### src/rtl/sync_handshake_src.sv
// Source-side controller for a toggle-handshake data crossing: accepts a word,
// loads the crossing register, toggles REQ_TOG and waits for the synchronised ACK_TOG.
module sync_handshake_src #(
  parameter int width       = 1,
  parameter int REQ_DELAY   = 1,
  parameter int SYNC_STAGES = 2,
  parameter int CNT_W       = 8
) (
  input  logic             CLK,
  input  logic             RST,
  input  logic             sEN,
  input  logic [width-1:0] sD_IN,
  output logic             sRDY,
  output logic             CR_EN,
  output logic [width-1:0] CR_D,
  output logic             REQ_TOG,
  input  logic             ACK_TOG,
  output logic             BUSY,
  output logic             OVF,
  output logic [CNT_W-1:0] XFER_CNT,
  output logic [1:0]       dbg_state
);

  typedef enum logic [1:0] {
    IDLE     = 2'd0,
    LOAD     = 2'd1,
    WAIT_ACK = 2'd2
  } state_t;

  localparam logic [3:0] DLY_INIT = 4'(REQ_DELAY - 1);

  state_t                 state, state_nxt;
  logic [3:0]             dly, dly_nxt;
  logic                   req_nxt;
  logic                   done;
  logic [SYNC_STAGES-1:0] ack_sync;
  logic                   ack_s;

  // Handshake: a word moves on any edge where sEN and sRDY are both high;
  // sRDY depends only on registered state, never on sEN.
  assign sRDY      = (state == IDLE);
  assign BUSY      = ~sRDY;
  assign CR_EN     = sEN & sRDY;
  assign CR_D      = sD_IN;
  assign dbg_state = state;
  assign ack_s     = ack_sync[SYNC_STAGES-1];

  always_ff @(posedge CLK or posedge RST) begin
    if (RST) begin
      ack_sync <= '0;
    end else begin
      ack_sync <= {ack_sync[SYNC_STAGES-2:0], ACK_TOG};
    end
  end

  always_comb begin
    state_nxt = state;
    dly_nxt   = dly;
    req_nxt   = REQ_TOG;
    done      = 1'b0;
    case (state)
      IDLE: begin
        if (sEN) begin
          state_nxt = LOAD;
          dly_nxt   = DLY_INIT;
        end
      end
      LOAD: begin
        // The crossing register settles before the destination may look at it.
        if (dly == 4'd0) begin
          req_nxt   = ~REQ_TOG;
          state_nxt = WAIT_ACK;
        end else begin
          dly_nxt = dly - 4'd1;
        end
      end
      WAIT_ACK: begin
        if (ack_s == REQ_TOG) begin
          state_nxt = IDLE;
          done      = 1'b1;
        end
      end
      default: state_nxt = IDLE;
    endcase
  end

  always_ff @(posedge CLK or posedge RST) begin
    if (RST) begin
      state    <= IDLE;
      dly      <= 4'd0;
      REQ_TOG  <= 1'b0;
      OVF      <= 1'b0;
      XFER_CNT <= '0;
    end else begin
      state   <= state_nxt;
      dly     <= dly_nxt;
      REQ_TOG <= req_nxt;
      if (sEN && !sRDY) begin
        OVF <= 1'b1;
      end
      if (done) begin
        XFER_CNT <= XFER_CNT + CNT_W'(1);
      end
    end
  end

endmodule

### config.mk
export PLATFORM = ihp-sg13g2
export DESIGN_NAME = sync_handshake_src
export DESIGN_NICKNAME = d
export VERILOG_FILES = /design/src/rtl/sync_handshake_src.sv
export SDC_FILE = /design/constraint.sdc
export NUM_CORES = 1
export LEC_CHECK = 0
export ABC_AREA = 1
export BUFFER_PORTS_ARGS = -buffer_cell sg13g2_buf_2
export CAP_MARGIN = 25
export CORE_AREA = 18 18 81 84
export CTS_CLUSTER_SIZE = 4
export DETAILED_ROUTE_END_ITERATION = 8
export DIE_AREA = 0 0 99 102
export GPL_ROUTABILITY_DRIVEN = 0
export PLACE_DENSITY = 0.59
export RECOVER_POWER = 100
export SLEW_MARGIN = 25
export SYNTH_ARGS = -nofsm -noshare
export SYNTH_HDL_FRONTEND = slang
export SYNTH_SLANG_ARGS = --single-unit
export TNS_END_PERCENT = 5
### constraint.sdc
create_clock -name CLK -period 1.3 [get_ports CLK]
set_clock_uncertainty 0.2 [all_clocks]
set_input_delay 0.13 -clock CLK [delete_from_list [all_inputs] [get_ports CLK]]
set_output_delay 0.13 -clock CLK [all_outputs]
set_load 0.01 [all_outputs]
### ihp-sg13g2_excerpts/config.mk
# Some lines of ihp-sg13g2/config.mk
# The design's config.mk overrides what is set with ?=.
export DONT_USE_CELLS += \
sg13g2_lgcp_1 \
sg13g2_sighold \
sg13g2_slgcp_1 \
sg13g2_dfrbp_2
export MIN_ROUTING_LAYER    ?= Metal2
export MAX_ROUTING_LAYER    ?= Metal5
### ihp-sg13g2_excerpts/tech.lef
# Some lines of ihp-sg13g2/lef/sg13g2_tech.lef
LAYER Metal1
  TYPE ROUTING ;
  DIRECTION HORIZONTAL ;
  PITCH 0.42 ;
  WIDTH 0.16 ;
END Metal1
LAYER Metal2
  TYPE ROUTING ;
  DIRECTION VERTICAL ;
  PITCH 0.48 ;
  WIDTH 0.20 ;
END Metal2
LAYER Metal3
  TYPE ROUTING ;
  DIRECTION HORIZONTAL ;
  PITCH 0.42 ;
  WIDTH 0.20 ;
END Metal3
LAYER Metal4
  TYPE ROUTING ;
  DIRECTION VERTICAL ;
  PITCH 0.48 ;
  WIDTH 0.20 ;
END Metal4
LAYER Metal5
  TYPE ROUTING ;
  DIRECTION HORIZONTAL ;
  PITCH 0.42 ;
  WIDTH 0.20 ;
END Metal5
# Some lines of ihp-sg13g2/lef/sg13g2_stdcell.lef
SITE CoreSite
  CLASS CORE ;
  SIZE 0.48 BY 3.78 ;
END CoreSite
### ihp-sg13g2_excerpts/setRC.tcl
# Some lines of ihp-sg13g2/setRC.tcl
# kohm/um and pF/um, for estimates until the routed wires are extracted.
set_layer_rc -layer Metal2 -resistance 2.53519E-03 -capacitance 1.69121E-04
set_layer_rc -layer Metal3 -resistance 1.54329E-03 -capacitance 1.82832E-04
set_layer_rc -layer Metal4 -resistance 6.31424E-04 -capacitance 1.66454E-04
set_layer_rc -layer Metal5 -resistance 6.84051E-04 -capacitance 8.57431E-05
set_wire_rc -signal -resistance 2.07259E-03 -capacitance 1.73072E-04
set_wire_rc -clock -resistance 2.48603E-03 -capacitance 1.44812E-04
### ihp-sg13g2_excerpts/cells.lib
/* Parts of the Liberty data used for synthesis and timing (excerpt, values as in the source).
   Cells: for some kinds of gate, the type with the most total area after synthesis (run 1). Some
   cells of the worst setup path after layout (run 1) are included. Delay tables are given for some
   arcs of that path. Everything else is left out. */
/* ihp-sg13g2/lib/sg13g2_stdcell_typ_1p20V_25C.lib */
library (sg13g2_stdcell_typ_1p20V_25C) {
  delay_model : table_lookup;
  capacitive_load_unit (1,pf);
  leakage_power_unit : "1pW";
  time_unit : "1ns";
  voltage_unit : "1V";
  nom_temperature : 25;
  nom_voltage : 1.2;
  operating_conditions (sg13g2_stdcell_typ_1p20V_25C) {
    process : 1;
    temperature : 25;
    voltage : 1.2;
  }
  lu_table_template (TIMING_DELAY_7x7ds1) {
    variable_1 : input_net_transition;
    variable_2 : total_output_net_capacitance;
  }
  cell (sg13g2_dfrbpq_1) {
    area : 48.9888;
    cell_leakage_power : 510.516;
    pin (Q) {
      direction : "output";
      function : "IQ";
      timing () {
        related_pin : "CLK";
        timing_sense : non_unate;
        timing_type : rising_edge;
        cell_fall (TIMING_DELAY_7x7ds1) {
          index_1 ("0.0186, 0.0966, 0.174, 0.3294, 0.6408, 1.263, 2.5074");
          index_2 ("0.001, 0.0234, 0.039, 0.0648, 0.108, 0.18, 0.3");
          values ( \
            "0.154285, 0.209118, 0.243731, 0.300859, 0.396453, 0.555453, 0.820278", \
            "0.191894, 0.246853, 0.281603, 0.338701, 0.434144, 0.593605, 0.857955", \
            "0.217177, 0.272107, 0.306819, 0.363899, 0.459339, 0.618299, 0.883161", \
            "0.253708, 0.308658, 0.343414, 0.400468, 0.495945, 0.654813, 0.919667", \
            "0.304544, 0.359502, 0.394272, 0.451322, 0.546755, 0.705678, 0.97054", \
            "0.373717, 0.428682, 0.463415, 0.520528, 0.615938, 0.774976, 1.03977", \
            "0.460282, 0.51517, 0.549932, 0.607023, 0.702482, 0.861511, 1.12629" \
          );
        }
      }
    }
    pin (CLK) {
      direction : "input";
      capacitance : 0.00276968;
      rise_capacitance : 0.00296935;
      fall_capacitance : 0.00253673;
    }
    pin (D) {
      direction : "input";
      capacitance : 0.00141962;
      rise_capacitance : 0.00140953;
      fall_capacitance : 0.00142972;
    }
    pin (RESET_B) {
      direction : "input";
      capacitance : 0.00508666;
      rise_capacitance : 0.00509659;
      fall_capacitance : 0.00507838;
    }
    ff (IQ,IQN) {
      clear : "RESET_B'";
      clocked_on : "CLK";
      next_state : "D";
    }
  }
  cell (sg13g2_nand2_1) {
    area : 7.2576;
    cell_leakage_power : 81.2456;
    pin (Y) {
      direction : "output";
      function : "!(A*B)";
      timing () {
        related_pin : "A";
        timing_sense : negative_unate;
        timing_type : combinational;
        cell_rise (TIMING_DELAY_7x7ds1) {
          index_1 ("0.0186, 0.0966, 0.174, 0.3294, 0.6408, 1.263, 2.5074");
          index_2 ("0.001, 0.0234, 0.039, 0.0648, 0.108, 0.18, 0.3");
          values ( \
            "0.022718, 0.0868603, 0.130096, 0.20142, 0.320847, 0.520133, 0.85146", \
            "0.0437056, 0.129513, 0.174291, 0.246105, 0.365471, 0.565524, 0.89649", \
            "0.0541793, 0.163308, 0.213434, 0.287968, 0.407899, 0.606988, 0.938816", \
            "0.0673349, 0.215685, 0.278617, 0.36541, 0.493274, 0.695091, 1.0268", \
            "0.0822709, 0.29173, 0.37664, 0.49014, 0.644312, 0.865312, 1.20561", \
            "0.0964593, 0.388683, 0.511224, 0.665425, 0.871485, 1.1448, 1.53076", \
            "0.10454, 0.507495, 0.681373, 0.905076, 1.19194, 1.56387, 2.05647" \
          );
        }
      }
    }
    pin (A) {
      direction : "input";
      capacitance : 0.00288593;
      rise_capacitance : 0.00292764;
      fall_capacitance : 0.00284422;
    }
    pin (B) {
      direction : "input";
      capacitance : 0.00297812;
      rise_capacitance : 0.00309603;
      fall_capacitance : 0.0028602;
    }
  }
  cell (sg13g2_nor2_1) {
    area : 7.2576;
    pin (Y) {
      direction : "output";
      function : "!(A+B)";
      timing () {
        related_pin : "A";
        timing_sense : negative_unate;
        timing_type : combinational;
        cell_rise (TIMING_DELAY_7x7ds1) {
          index_1 ("0.0186, 0.0966, 0.174, 0.3294, 0.6408, 1.263, 2.5074");
          index_2 ("0.001, 0.0234, 0.039, 0.0648, 0.108, 0.18, 0.3");
          values ( \
            "0.0419479, 0.172917, 0.262696, 0.410879, 0.65908, 1.07259, 1.76256", \
            "0.0656106, 0.20404, 0.294121, 0.442904, 0.691418, 1.10509, 1.79543", \
            "0.078468, 0.231196, 0.322426, 0.471306, 0.720053, 1.13415, 1.82326", \
            "0.0942048, 0.278964, 0.376611, 0.528871, 0.778382, 1.19248, 1.88214", \
            "0.113173, 0.354733, 0.468592, 0.635964, 0.89528, 1.31255, 2.0027", \
            "0.138483, 0.462657, 0.607311, 0.806095, 1.09842, 1.54006, 2.23976", \
            "0.171975, 0.607649, 0.801928, 1.06065, 1.41535, 1.92632, 2.68189" \
          );
        }
      }
    }
    pin (A) {
      direction : "input";
      capacitance : 0.00304068;
      rise_capacitance : 0.00301218;
      fall_capacitance : 0.00306918;
    }
    pin (B) {
      direction : "input";
      capacitance : 0.00291906;
      rise_capacitance : 0.00299277;
      fall_capacitance : 0.00284534;
    }
  }
  cell (sg13g2_xnor2_1) {
    area : 14.5152;
    cell_leakage_power : 194.767;
    pin (Y) {
      direction : "output";
      function : "!(A^B)";
    }
    pin (A) {
      direction : "input";
      capacitance : 0.00562179;
      rise_capacitance : 0.00565498;
      fall_capacitance : 0.0055886;
    }
    pin (B) {
      direction : "input";
      capacitance : 0.00508831;
      rise_capacitance : 0.00510961;
      fall_capacitance : 0.00506701;
    }
  }
}
**The excerpt's cells in the synthesized netlist (run 1)**

Cells by type:

| library cell | count | area of all instances (um^2) |
|---|---|---|
| dfrbpq_1 | 18 | 881.8 |
| xnor2_1 | 6 | 87.1 |
| nand2_1 | 11 | 79.8 |
| nor2_1 | 7 | 50.8 |
| other types (14) | 38 | 328.4 |
| total | 80 | 1427.9 |

**Slew, load and delay along the final worst setup path (run 1)**

Loads are pin plus wire capacitance. Wire resistance can move a delay away from a plain table lookup.

- Kind: reg-to-reg
- Clock arrival at the launching flip-flop: 0.1838 ns

Arcs:

| library cell | arc | edge in and out | wire delay to the input (ns) | input slew (ns) | load capacitance (pF) | arc delay (ns) |
|---|---|---|---|---|---|---|
| dfrbpq_1 | CLK -> Q | rise -> fall | 0.0000 | 0.0497 | 0.0224 | 0.2215 |
| nor2_1 | A -> Y | fall -> rise | 0.0001 | 0.0762 | 0.0071 | 0.0965 |
| nand3_1 | A -> Y | rise -> fall | 0.0001 | 0.0804 | 0.0065 | 0.0998 |
| nand2_1 | A -> Y | fall -> rise | 0.0001 | 0.0836 | 0.0038 | 0.0504 |
| nand2_1 | A -> Y | rise -> fall | 0.0000 | 0.0398 | 0.0330 | 0.1745 |
| o21ai_1 | A2 -> Y | fall -> rise | 0.0004 | 0.1928 | 0.0050 | 0.1448 |

- Data arrival time: 0.9720 ns
- Data required time: 1.1467 ns
- Path slack: 0.1747 ns

==> results.md, run 1 <==
* Avg WL per Cell at between 15 and 20 um
* Outcome: finished clean
* Fraction of layout cells with a size suffix above 1 at 9.17%
* Global-route wire length before repair at ~3500 um
* Mapped Nets at 85
* Vias/cell at 5.19
* Max-fanout violation count at 0
* Initial drt markers at 22
* Initial antenna violation count at 0
* Clk buf depth at 2
* Unrepaired setup endpoints after global routing: false
* WS Path Type: flop to flop
* CTS resizes at 0
* Top-area cell type share of the netlist area at 61.8%
* Peak supply drop at 6.58 mV
* Slew HR at 90.5%
* Antenna viol nets, final at 0
* Gr ovfl total at 0
* Synth top area cells: dfrbpq_1 62%, xnor2_1 6.1%, nand2_1 5.6%
* FF+latch area at 882 um2
* CP startpoint: dly[0]
* Synth-to-layout area growth at 17.0%
* Die Y at 102 um
* CTS root buffer: buf_2
* Filler instances at 255
* Min-Delay Path Class: input pin to asynchronous set/reset pin
* Data required, critical path at 1.15 ns
* Post-synth top cells: 18 x dfrbpq_1, 11 x inv_1, 11 x nand2_1
* Clock sink count at 18
* Yosys cell types at 18
* # setup viols final at 0
* Tap cell instance count at 0
* Final wirelength at 2180 um
* CTS buffer count at 5
* # H-tree levels at 2
* Post-Syn Area per Cell at 17.8 um2
* R2R setup slack at 0.17 ns
* PwrDens at 970 nW/um2
* Yosys warning count at 1
* TritonCTS clock tree: done
* Num ports at 21
* Slew @ Worst Pin at 0.238 ns
* Top FF cell, synth: dfrbpq_1
* Multi-input logic area at 468 um2
* GRT Total Usage at 3.40%
* Vias in the first global route at 596
* Nature of the critical path endpoint: flop
* Synth area leader: dfrbpq_1
* Lkg Pwr at roughly 0.15 uW
* Fin. max-slew vios at 0
* Row count at 17
* Seq/Total Area, Yosys at 61.8%
* Post-CTS setup buffers at 0
* Pin count of the biggest net entering global routing at 9
* Hold_buf cts at 3
* Fin util at 41.7%
* Max-cap violations at 0
* Min Tclk post-route at 1.13 ns
* Antenna cells at 0
* Max Freq at 889 MHz
* Startpoint types: flop
* Setup TNS at 0 ns
* CP arrival at 0.97 ns
* Crit share post-route at 86.6%
* IO buf count at 18
* Initial Util at 35.6%
* Cell Area, Synth at between 1000 and 1500 um2
* 1st-pass router iterations at 4
* Nets@finish at approximately 110
* Core Area at around 4000 um2
* Die W at between 90 and 100 um
* Clk slew on worst S/H paths at 0.06 ns
* Max FO, Critical Path at 8
* #FFs+latches synth at 18
* Mapped Cells at 80
* Hold Vio Cnt, Final at 0
* Dpl hpwl at roughly 1700 um
* DRC violation count after routing at 0
* Die area at 10,100 um2
* Total number of vias at 566
* Insertion delay to the later sink of the worst-skew pair at roughly 0.19 ns
* Reg2reg start: dly[0]
* Count leader, synth: dfrbpq_1
cells by family (layout without fill, tap and decap cells):
logic type             after synthesis  in the layout  share of synthesized area [%]
buffers and inverters               13             42                           5.21
XOR/XNOR                             9              9                           9.15
flip-flops                          18             18                           61.8
AND/OR/NAND/NOR                     31             31                           17.9
AO/OA/AOI/OAI                        9              9                           5.97
registers in the layout, summed over array words and instances (netlist names):
name	count
dly	4
XFER_CNT	8
ack_sync	2
REQ_TOG	1
OVF	1
dbg_state	2
final timing paths:
path / endpoint / depth (start not counted)
max: dly[1] / 5
min: dly[3] / 2
max reg2reg: dly[1] / 5
min reg2reg: dly[3] / 2
max in group asynchronous: XFER_CNT[6] / 3
min in group CLK: CR_D / 0
layer usage:
| metal | track usage [%] | routed length [um] |
|---|---|---|
| Metal3 | 5.20 | 924 |
| Metal4 | 0 | 7 |
| Metal5 | 0 | 0 |
| Metal2 | 8.74 | 1250 |
cell usage in the layout, fill, tap and decap left out:
master	instances
o21ai_1	4
nand2_1	12
a21o_1	1
nor2b_1	2
and2_1	1
nand3_1	5
inv_2	1
inv_1	13
xor2_1	3
nor2b_2	1
buf_1	18
nor2_1	7
a21oi_1	4
xnor2_1	6
dlygate4sd3_1	3
dfrbpq_1	18
buf_2	7
nor2_2	1
nand2b_1	2
power by group:
part / switching [uW] / internal, uW
Sequential: 85.1 / 936
Combinational: 229 / 168
Clock: 121 / 81.0
Total: 436 / 1180
area by class of cell:
type	count	area share, %
flip-flops and latches	18	52.8
repair buffers	23	11.8
clock inverters	2	0.651
clock buffers	5	2.71
inverters	12	4.02
multi-input cells	49	28.0
per-stage QoR:
stage / hold slack (ns) / setup WS, ns / instance area (um2) / total power (uW) / std cells
2_1_floorplan: -0.0378 / 0.286 / 1430 / 1290 / 80
3_3_place_gp: -0.0160 / 0.269 / 1600 / 1460 / 99
3_5_place_dp: -0.0158 / 0.222 / 1600 / 1470 / 99
4_1_cts: 0.0470 / 0.204 / 1710 / 1670 / 109
5_1_grt: 0.0580 / 0.0745 / 1670 / 1730 / 109
6_report: 0.0328 / 0.175 / 1670 / 1620 / 109
critical path: stages, from the launching register on:
cell      delay, ns
dfrbpq_1       0.22
nor2_1         0.10
nand3_1        0.10
nand2_1        0.05
nand2_1        0.17
o21ai_1        0.14
No activity file was read; power rests on OpenSTA's default activity.
==> run 2: changes to the inputs <==
Settings changed: SETUP_SLACK_MARGIN from default to 0.3.
==> results.md, run 2 (synthesis results as in run 1) <==
* Antenna viol nets, final at 0
* Gr ovfl total at 0
* WHS Endpoint: ack_sync[1]
* Metal4 wire length at around 36 um
* TritonCTS clock tree: done
* Die area at 10,100 um2
* Max-fanout violation count at 0
* Clk network pwr share at 11.8%
* Setup slack at placement at 0.221 ns
* Slowest cell on crit path: dfrbpq_1
* Antenna cells at 0
* R2R setup slack at 0.21 ns
* Slew HR at 91.1%
* Most frequent cells in the layout: 17 x dfrbpq_1, 17 x buf_1, 14 x buf_2
* GRT Total Usage at 3.53%
* Worst Hold Launch: ack_sync[0]
* DRC violation count after routing at 0
* CTS root buffer: buf_2
* Die Y at 102 um
* Nets@finish at 119
* Core Area at roughly 4000 um2
* Top Registers: XFER_CNT x8, dly x4
* Metal2 wire length at about 1200 um
* Clock sink count at 18
* WS Path Type: flop to flop
* Global-route wire length before repair at 3720 um
* P_sw at 432 uW
* Clk slew on worst S/H paths at 0.06 ns
* Insertion delay to the later sink of the worst-skew pair at 0.18 ns
* Slew @ Worst Pin at 0.222 ns
* Reg2reg start: dly[1]
* Vias/cell at 5.06
* Vias in the first global route at 613
* Cell family with most CP delay: simple AND/OR/NAND/NOR gates
* Most flops, register: XFER_CNT
* Final wirelength at 2240 um
* Row count at 17
* Final setup margin at 0.208 ns
* Min Tclk post-route at approximately 1.1 ns
* Max FFs per register at 8
* Lkg Pwr at roughly 0.15 uW
* # setup viols final at 0
* Avg WL per Cell at 19.6 um
* Nature of the critical path endpoint: flop
* Fraction of layout cells with a size suffix above 1 at 15.8%
* CP arrival at roughly 0.94 ns
* Max FO, Critical Path at 8
* Max-cap violations at 0
* PwrDens at slightly below 1000 nW/um2
* Num ports at 21
* 1st-pass router iterations at 4
* Initial antenna violation count at 0
* Pin count of the biggest net entering global routing at 9
* Fin. max-slew vios at 0
* Most used cell, CP: nand2_1
* # H-tree levels at 2
* Data required, critical path at 1.15 ns
* Worst Reg-to-Reg Cells at 5
* Metal3 wire length at approximately 970 um
* Initial drt markers at 28
* Outcome: finished clean
* Die W at 99 um
* P_int at 1220 uW
* Combinational power share at between 20% and 30%
* CTS buffer count at 5
* Total number of vias at 577
* WP buf/inv at 0
* Dpl hpwl at 1730 um
* Setup TNS at 0 ns
* WHS Path Cells at 0
* Tap cell instance count at 0
* Sequential share of power at 61.9%
* Hold Vio Cnt, Final at 0
* Worst path cell trace: nor2_1 -> nand3_1 -> nand2_1 -> nand2_1 -> o21ai_1
* Max Freq at 915 MHz
* Synth-to-layout area growth at 19.9%
* IO buf count at 18
* Slowest stage delay, CP at 0.22 ns
* Min-Delay Path Class: flop to flop
* RR Endpoint: dly[0]
* Initial Util at 35.6%
* Clk buf depth at 2
* Unrepaired setup endpoints after global routing: true
* Crit share post-route at approximately 84%
* Peak supply drop at ~4.3 mV
* Startpoint types: flop
* Switching share of power at roughly a quarter
[run 2: repair_timing]
item                                    CTS  global route
hold buffers                              2             0
setup buffers                             3             3
pin swaps                                 2             1
hold endpoints to repair                  2             0
gates resized for setup                   2             4
endpoints found under the setup margin   12            15
[run 2: metal layers]
| layer | global-route usage [%] | part of all wire [%] | vias up |
|---|---|---|---|
| Metal1 | - | - | 329 |
| Metal2 | 8.93 | 55 | 236 |
| Metal3 | 5.50 | 43 | 12 |
| Metal4 | 0 | 1.6 | 0 |
| Metal5 | 0 | 0 | - |
[run 2: per-stage QoR]
step           total power (uW)  util [%]  cell area [um2]  cells  hold slack (ns)
6_report                   1650      42.7             1710    114         0.000974
5_1_grt                    1760      42.7             1710    114           0.0133
4_1_cts                    1690      42.9             1720    111          0.00299
3_5_place_dp               1470      40.0             1600     99          -0.0135
3_3_place_gp               1460      40.0             1600     99          -0.0152
2_1_floorplan              1300         -             1430     80          -0.0378
[run 2: power groups by stage]
stage | Combinational (uW) | Sequential [uW] | Clock, uW
floorplan | 257 | 1040 | 0
global placement | 425 | 1040 | 0
detailed placement | 432 | 1040 | 0
CTS | 452 | 1030 | 207
global route | 489 | 1040 | 229
finish | 433 | 1020 | 195
[run 2: cell type report]
cell class	count	area [um2]
clock buffer	5	45.4
timing repair buffer	28	238
clock inverter	2	10.9
multi-input combinational	49	468
inverter	12	67.1
fill	271	2300
sequential	18	884
[run 2: worst register-to-register path, stage by stage (launching register included)]
cell,delay (ns)
dfrbpq_1,0.22
nor2_1,0.09
nand3_1,0.10
nand2_1,0.05
nand2_1,0.16
o21ai_1,0.14
[run 2: worst max-delay path by stage]
stage          depth (start not counted)          from     endpoint  slack (ns)
6_report                               5        dly[1]       dly[0]        0.21
3_5_place_dp                           5  dbg_state[1]  XFER_CNT[2]        0.22
2_1_floorplan                          5  dbg_state[1]  XFER_CNT[2]        0.31
4_1_cts                                5  dbg_state[1]  XFER_CNT[2]        0.24
5_1_grt                                5        dly[1]       dly[0]        0.11
3_3_place_gp                           4   XFER_CNT[0]  XFER_CNT[7]        0.27
==> run 3: changes to the inputs <==
Settings changed: ABC_AREA 1 to 0, PLACE_DENSITY 0.59 to 0.61.
Clock period 1.3 ns to 0.98 ns, I/O delays scaled along.
==> results.md, run 3 <==
* Clk buf depth at 2
* Tap cell instance count at 0
* Mux cell area share after synthesis at 0%
* R2R setup slack at -0.1 ns
* Total power at 2510 uW
* Max FFs per register at 8
* CTS root buffer: buf_2
* DRC violation count after routing at 0
* Avg WL per Cell at ~22 um
* Post-synth top cells: 18 x dfrbpq_1, 9 x nand2_1, 7 x xnor2_1
* Die area at 10,100 um2
* Antenna viol nets, final at 0
* Post-Layout Cell Count at 121
* IO buf count at 18
* Post-Syn Area per Cell at 19.8 um2
* CTS buffer count at 5
* Max Freq at ~930 MHz
* Metal2 wire length at around 1600 um
* DP Area at 1740 um2
* Failing checks: negative hold slack, negative setup slack
* Top Registers: XFER_CNT x8, dly x4
* Slew HR at 91.0%
* Num ports at 21
* Mapped Nets at 76
* Synth-to-layout area growth at 40.8%
* Min-Delay Path Class: input pin to flop
* Critical Path Sink: XFER_CNT[6]
* RR Endpoint: XFER_CNT[6]
* Unrepaired setup endpoints after global routing: true
* Clock sink count at 18
* Die Y at a little over 100 um
* Post-synthesis compound-gate area fraction at about 5.7%
* Global-route wire length before repair at 4330 um
* Top Metal Used: Metal4
* PwrDens at 1270 nW/um2
* Cell Area, Synth at between 1000 and 1500 um2
* WS Path Type: flop to flop
* CP arrival at 0.96 ns
* Max FO, Critical Path at 5
* Nature of the critical path endpoint: flop
* Count leader, synth: dfrbpq_1
* Initial drt markers at 28
* Largest family of logic cells by synthesized area: simple AND/OR/NAND/NOR gates
* Vias/cell at 5.37
* Mapped Cells at 71
* Top FF cell, synth: dfrbpq_1
* Final instance area at 1980 um2
* TritonCTS clock tree: done
* Outcome: finished, violations left
* Worst Reg-to-Reg Cells at 4
* Post-synthesis simple-gate area fraction at a little under a fifth
* Vias in the first global route at 656
* Yosys warning count at 1
* Fraction of layout cells with a size suffix above 1 at a little over a third
* Initial Util at 35.0%
* Hold_buf cts at 1
* #FFs+latches synth at 18
* Max-fanout violation count at 0
* Data required, critical path at 0.86 ns
* Dpl cells at 111
* Metal3 wire length at between 1000 and 1500 um
* Top-area cell type share of the netlist area at 62.8%
* XOR/XNOR Fraction of Synth Area at around a tenth
* Synth area leader: dfrbpq_1
* # H-tree levels at 2
* Seq/Total Area, Yosys at 62.8%
* Final wirelength at 2670 um
* Gr ovfl total at 0
* Nets@finish at 125
* CP startpoint: REQ_TOG
* Min Tclk post-route at about 1.1 ns
* Metal4 wire length at 13 um
* Core Area at 4010 um2
* Fin util at about half
* Max-cap violations at 0
* Slew @ Worst Pin at 0.225 ns
* Most flops, register: XFER_CNT
* GRT Total Usage at 4.12%
* Yosys cell types at 20
* Peak supply drop at 5.29 mV
* Hold Vio Cnt, Final at 2
* Die W at 99 um
* Hold slack at -0.0850 ns
* Most frequent cells in the layout: 21 x buf_2, 21 x buf_1, 11 x dfrbpq_1
* Crit share post-route at 110%
* Fin. max-slew vios at 0
* Initial antenna violation count at 0
* Synth top area cells: dfrbpq_1 63%, xnor2_1 7.2%, nand2_1 4.7%
* Row count at 17
* Dpl hpwl at roughly 1900 um
* Lkg Pwr at 0.138 uW
* Startpoint types: flop
* Clk slew on worst S/H paths at 0.06 ns
* Antenna cells at 0
* Final setup margin at -0.0973 ns
* Total number of vias at 650
* # setup viols final at 10
* 1st-pass router iterations at 4
* Reg2reg start: REQ_TOG
* Pin count of the biggest net entering global routing at 9
* Insertion delay to the later sink of the worst-skew pair at 0.19 ns
run 3: power breakdown:
part	switching (uW)	internal [uW]
Sequential	66.3	1230
Combinational	444	491
Clock	168	119
run 3: cell families (layout without fill, tap and decap cells):
group	Yosys count	in the layout
DFF	18	18
xor gates and xnor gates	10	10
and+or+nand+nor	29	29
AOI/OAI and AO/OA	8	8
buffers and inverters	6	56
run 3: what timing repair did:
action,4_1_cts,5_1_grt
resized for setup,26,7
setup endpoints to repair,31,37
endpoints found under the hold margin,3,2
setup buffers,1,0
pin swaps,7,2
run 3: metrics by stage:
stage               TNS (ns)  hold WS, ns  setup WS (ns)
floorplan             -0.277      -0.0698        -0.0969
global placement      -0.203      -0.0123        -0.0630
detailed placement    -0.365     -0.00895        -0.0920
CTS                   -0.630      -0.0952         -0.112
global route           -1.45       -0.114         -0.183
finish                -0.508      -0.0850        -0.0973
run 3: layout make-up:
| cell class | count | area, um2 |
|---|---|---|
| fill | 244 | 2030 |
| sequential | 18 | 894 |
| multi-input combinational | 47 | 517 |
| timing repair buffer | 43 | 448 |
| inverter | 5 | 54.4 |
| clock buffer | 6 | 52.6 |
| clock inverter | 2 | 10.9 |
run 3: metal layers:
layer   track usage, %  vias to the layer above
Metal4               0                        0
Metal5               0                        -
Metal3            5.98                        7
Metal1               -                      351
Metal2            11.0                      292
run 3: worst max-delay path: stages, from the launching register on:
cell	delay [ns]
dfrbpq_2	0.20
xor2_1	0.11
nor3_2	0.17
nand4_1	0.16
xnor2_1	0.13
run 3: how the worst min path moves through the flow:
| stage | from | endpoint | slack (ns) | cells past startpoint |
|---|---|---|---|---|
| 4_1_cts | sEN | OVF | -0.1 | 2 |
| 3_5_place_dp | ack_sync[0] | ack_sync[1] | -0.009 | 0 |
| 6_report | sEN | OVF | -0.09 | 2 |
| 3_3_place_gp | ack_sync[0] | ack_sync[1] | -0.01 | 0 |
| 2_1_floorplan | ACK_TOG | ack_sync[0] | -0.07 | 0 |
| 5_1_grt | sEN | OVF | -0.11 | 2 |
